`src/rtl/multicycle_main_fsm.sv`:
```
// Multicycle main controller: steps each RISC-V instruction through fetch, decode,
// execute, memory and writeback, with a req/ready memory handshake and a retire counter.
module multicycle_main_fsm #(
  parameter bit MEM_HANDSHAKE = 1'b0,
  parameter bit EXT_ISA       = 1'b1,
  parameter int CNT_W         = 32
) (
  input  logic             clk,
  input  logic             reset,
  input  logic [6:0]       op,
  input  logic             mem_ready,
  output logic             mem_req,
  output logic             pcUpdate,
  output logic             branch,
  output logic             regWrite,
  output logic             memWrite,
  output logic             irWrite,
  output logic             adrSrc,
  output logic [1:0]       resSrc,
  output logic [1:0]       aluSrcA,
  output logic [1:0]       aluSrcB,
  output logic [1:0]       aluOp,
  output logic [1:0]       immSrc,
  output logic             illegal,
  output logic             instr_done,
  output logic [CNT_W-1:0] instret,
  output logic [3:0]       state
);

  typedef enum logic [3:0] {
    FETCH    = 4'd0,
    DECODE   = 4'd1,
    MEMADR   = 4'd2,
    MEMREAD  = 4'd3,
    MEMWB    = 4'd4,
    MEMWRITE = 4'd5,
    EXECUTER = 4'd6,
    EXECUTEI = 4'd7,
    ALUWB    = 4'd8,
    BEQ      = 4'd9,
    JAL      = 4'd10
  } stateT;

  localparam logic [6:0] OP_LW  = 7'b0000011;
  localparam logic [6:0] OP_SW  = 7'b0100011;
  localparam logic [6:0] OP_R   = 7'b0110011;
  localparam logic [6:0] OP_I   = 7'b0010011;
  localparam logic [6:0] OP_BEQ = 7'b1100011;
  localparam logic [6:0] OP_JAL = 7'b1101111;

  stateT curState;
  logic  rdy;
  logic  isMem;
  logic  isI;
  logic  isJal;
  logic  legal;

  // Without the handshake, memory is assumed to complete every access in one cycle.
  assign rdy   = MEM_HANDSHAKE ? mem_ready : 1'b1;
  assign isMem = (op == OP_LW) || (op == OP_SW);
  assign isI   = EXT_ISA && (op == OP_I);
  assign isJal = EXT_ISA && (op == OP_JAL);
  assign legal = isMem || (op == OP_R) || (op == OP_BEQ) || isI || isJal;
  assign state = curState;

  // NOTE: state and counter use non-blocking assignments so every register samples
  // the pre-edge values; blocking here would let later statements see updated state.
  always_ff @(posedge clk or posedge reset) begin
    if (reset) begin
      curState <= FETCH;
      instret  <= '0;
    end else begin
      if (instr_done) instret <= instret + CNT_W'(1);
      case (curState)
        FETCH:    if (rdy) curState <= DECODE;
        DECODE: begin
          if (isMem)               curState <= MEMADR;
          else if (op == OP_R)     curState <= EXECUTER;
          else if (isI)            curState <= EXECUTEI;
          else if (op == OP_BEQ)   curState <= BEQ;
          else if (isJal)          curState <= JAL;
          else                     curState <= FETCH;
        end
        MEMADR:   curState <= (op == OP_LW) ? MEMREAD : MEMWRITE;
        MEMREAD:  if (rdy) curState <= MEMWB;
        MEMWB:    curState <= FETCH;
        MEMWRITE: if (rdy) curState <= FETCH;
        EXECUTER: curState <= ALUWB;
        EXECUTEI: curState <= ALUWB;
        ALUWB:    curState <= FETCH;
        BEQ:      curState <= FETCH;
        JAL:      curState <= ALUWB;
        default:  curState <= FETCH;
      endcase
    end
  end

  // NOTE: every output gets a default before the case so no path leaves one
  // unassigned, which would otherwise infer a latch.
  always_comb begin
    mem_req    = 1'b0;
    pcUpdate   = 1'b0;
    branch     = 1'b0;
    regWrite   = 1'b0;
    memWrite   = 1'b0;
    irWrite    = 1'b0;
    adrSrc     = 1'b0;
    resSrc     = 2'b00;
    aluSrcA    = 2'b00;
    aluSrcB    = 2'b00;
    aluOp      = 2'b00;
    illegal    = 1'b0;
    instr_done = 1'b0;
    case (curState)
      FETCH: begin
        mem_req  = 1'b1;
        irWrite  = rdy;
        pcUpdate = rdy;
        aluSrcB  = 2'b10;
        resSrc   = 2'b10;
      end
      DECODE: begin
        aluSrcA = 2'b01;
        aluSrcB = 2'b01;
        illegal = ~legal;
      end
      MEMADR: begin
        aluSrcA = 2'b10;
        aluSrcB = 2'b01;
      end
      MEMREAD: begin
        mem_req = 1'b1;
        adrSrc  = 1'b1;
      end
      MEMWB: begin
        resSrc     = 2'b01;
        regWrite   = 1'b1;
        instr_done = 1'b1;
      end
      MEMWRITE: begin
        mem_req    = 1'b1;
        adrSrc     = 1'b1;
        memWrite   = 1'b1;
        instr_done = rdy;
      end
      EXECUTER: begin
        aluSrcA = 2'b10;
        aluOp   = 2'b10;
      end
      EXECUTEI: begin
        aluSrcA = 2'b10;
        aluSrcB = 2'b01;
        aluOp   = 2'b10;
      end
      ALUWB: begin
        regWrite   = 1'b1;
        instr_done = 1'b1;
      end
      BEQ: begin
        aluSrcA    = 2'b10;
        aluOp      = 2'b01;
        branch     = 1'b1;
        instr_done = 1'b1;
      end
      JAL: begin
        aluSrcA  = 2'b01;
        aluSrcB  = 2'b10;
        pcUpdate = 1'b1;
      end
      default: ;
    endcase
  end

  // Immediate format follows the opcode in every state, including FETCH.
  always_comb begin
    immSrc = 2'b00;
    case (op)
      OP_SW:   immSrc = 2'b01;
      OP_BEQ:  immSrc = 2'b10;
      OP_JAL:  immSrc = isJal ? 2'b11 : 2'b00;
      default: immSrc = 2'b00;
    endcase
  end

endmodule
```
`config.mk`:
```
export PLATFORM = asap7
export DESIGN_NAME = multicycle_main_fsm
export DESIGN_NICKNAME = d
export VERILOG_FILES = /design/src/rtl/multicycle_main_fsm.sv
export SDC_FILE = /design/constraint.sdc
export NUM_CORES = 1
export LEC_CHECK = 0
export BUFFER_PORTS_ARGS = -buffer_cell BUFx2_ASAP7_75t_R
export CELL_PAD_IN_SITES_DETAIL_PLACEMENT = 1
export CELL_PAD_IN_SITES_GLOBAL_PLACEMENT = 1
export CORE_MARGIN = 1
export CORE_UTILIZATION = 45
export CORNER = BC
export DETAILED_ROUTE_END_ITERATION = 10
export PLACE_DENSITY = 0.95
export SLEW_MARGIN = 10
export SYNTH_ARGS = -nofsm -noshare
export SYNTH_HDL_FRONTEND = slang
export SYNTH_SLANG_ARGS = --single-unit
```
`constraint.sdc`:
```
# times in ps, capacitances in fF
create_clock -name clk -period 620 [get_ports clk]
set_input_delay 186 -clock clk [delete_from_list [all_inputs] [get_ports clk]]
set_output_delay 186 -clock clk [all_outputs]
set_load 2 [all_outputs]
```
==> impl_metrics.ini <==
[timing]
period_minus_slack_ps = 492.4
worst_pin_slew_ps = 221.1
drv_slew = 0
setup_viol = 0
fin_hold_ws_ps = 42.52
fmax_mhz = 2031
hold_viol_final = 0
rsz0062_at_grt = no
fin_skew_ps = 3.725
slew_headroom = 0.3090
tns_ps = 0
period_share = 0.7942

[clock_tree]
cts_max_path_buffers = 2
cts_hold_buf = 0
cts_buffers = 5
clock_latency_ps = 39
cts-root-buf = BUFx2
cts_sinks = 36
cts_resized = 0
clk_pin_slew_ps = 23
h-tree-depth = 2
cts_setup_buffers = 0
tritoncts = built

[setup_path]
r2r_setup_slack_ps = 328
startpoint_type = input port
cp-end-kind = output port
reg2reg_from = state[1]
crit_fanout = 4
r2r_end = instret[28]
arrival_ps = 306
path_class = in -> out
critPathRequiredTime_ps = 434
cp-startpoint = op[4]
endpoint = illegal
rr_worst_depth = 5

[pwr]
clkPwrFrac = 0.344
ir_drop_uv = 1832
power.density_nw_per_um2 = 5208
p_sw_w = 0.00006803
switching_share = 0.3410
p_leak_nw = 19.95
seqPwrFrac = 0.327
p_comb_frac = 0.328
p_int_w = 0.0001314

[finish]
utilization = 0.5799
layout.nets = 313
seq_area_um2 = 13.65
multi_input_area_um2 = 13.98
layout-drive-gt1-share = 0.3882
n_fill_cell = 514
layout_commonest_cell = BUFx2
antenna_cells = 0
area_delta_synth_final_pct = 26.97
final_cell_mix = BUFx2, INVx1, DFFASRHQNx1, TIEHIx1, XNOR2x2

[job]
drv_cap = 0

[logic_synthesis]
async_flop_share = 1.000
avgSynthCellArea_um2 = 0.1450
yosysWarningCount = 1
synth_ff_type = DFFASRHQNx1
ys_top_cells_by_area = DFFASRHQNx1, XNOR2x2, INVx1
syn_area_um2 = 30.17
synth_seq_area_share = 0.4524
ys_seq_elements = 36
synth_top_cell_by_area = DFFASRHQNx1
synth_cells = 208
synth.distinct_cells = 24
synth_top_area_share = 0.4524

[floorplanning]
core_area_um2 = 66.05
start_util = 0.4567
die_h_um = 10.19
pin_count = 65
placementRows = 30
dieWidth_um = 10.19
die-area_um2 = 103.8

[detailed_routing]
drc = 0
drt_wl_total_um = 631
ant_nets = 0
wl_per_cell_um = 1.734
drt_iter0_drc = 52
num_vias = 2240
dr.pass1.iters = 2
drt-vias-per-instance = 6.154

[grt]
grt_pass1_vias = 2222
overflow = 0
track_usage = 0.07916
grt_pass1_wl_um = 1030
grt_max_degree = 37

[place]
gp_congestion = 0.5447
place_hpwl_um = 505.4
placement.io_buffers = 63

[worst_hold_path]
whs_path_depth = 2
min_path_type = reg -> reg
hold_start = instret[31]

[run_status]
status = complete, no violations
==> cell type report <==
cell class | count | share of cell area
Clock buffer | 8 | 0.02627
Inverter | 40 | 0.04568
Multi-Input combinational cell | 121 | 0.3651
Sequential cell | 36 | 0.3563
Tap cell | 60 | 0.04568
Tie cell | 36 | 0.04111
Timing Repair Buffer | 63 | 0.1199
==> worst min path at each step <==
stage / to / slack [ps]
6_report: instret[31] / 43
5_1_grt: instret[31] / 46
4_1_cts: instret[31] / 43
3_5_place_dp: instret[31] / 42
3_3_place_gp: instret[31] / 42
2_1_floorplan: instret[31] / 45
==> power by group through the flow <==
stage / combinational (W) / clock, W / sequential (W)
final: 0.0000655 / 0.0000687 / 0.0000653
after global routing: 0.0000690 / 0.0000718 / 0.0000662
after CTS: 0.0000659 / 0.0000694 / 0.0000655
after detailed placement: 0.0000658 / 0 / 0.0000672
after global placement: 0.0000650 / 0 / 0.0000671
after floorplan: 0.0000522 / 0 / 0.0000622
==> synth_stat cells, drive strengths merged, types with 3 or more instances <==
cell	instances
AND2	6
AND3	13
AND4	5
AO21	6
BUF	10
DFFASRHQN	36
INV	40
NOR2	6
OA21	3
OR2	5
OR3	14
OR4	14
OR5	7
XNOR2	35
==> logic make-up (layout without fill, tap and decap cells) <==
logic type,Yosys count,after routing,share of synthesized area
flops,36,36,0.4524
buf+inv,50,111,0.08265
simple gates,71,71,0.2228
other cells,1,36,0.001450
xor+xnor,36,36,0.1933
compound gates,14,14,0.04737
==> critical path, cell delays in order <==
cell	delay, ps
BUFx2	13
INVx1	10
AND5x1	36
AO21x1	23
AOI21x1	8
AND2x2	15
BUFx2	14
==> metal layers <==
layer	track usage	up-vias	wire length [um]	part of all wire
M3	0.1700	142	330	0.52
M2	0.1575	1230	211	0.33
M7	0	-	0	0
M1	-	827	-	-
M4	0.02782	41	53	0.084
M6	0	0	0	0
M5	0.03023	0	36	0.057
==> flip-flops by register name, indices dropped and copies added, names as in the netlist <==
| name | count |
|---|---|
| instret | 32 |
| state | 4 |
==> per-stage QoR <==
step | std cells | setup WS [ps] | instance area, um^2 | power, W
after floorplan | 243 | 162.0 | 31.70 | 0.0001143
after global routing | 364 | 124.6 | 38.30 | 0.0002070
after CTS | 364 | 127.5 | 38.30 | 0.0002008
after detailed placement | 356 | 127.5 | 37.30 | 0.0001331
after global placement | 356 | 130.2 | 37.30 | 0.0001322
final | 364 | 127.6 | 38.30 | 0.0001995
No activity file was read; power rests on OpenSTA's default activity.
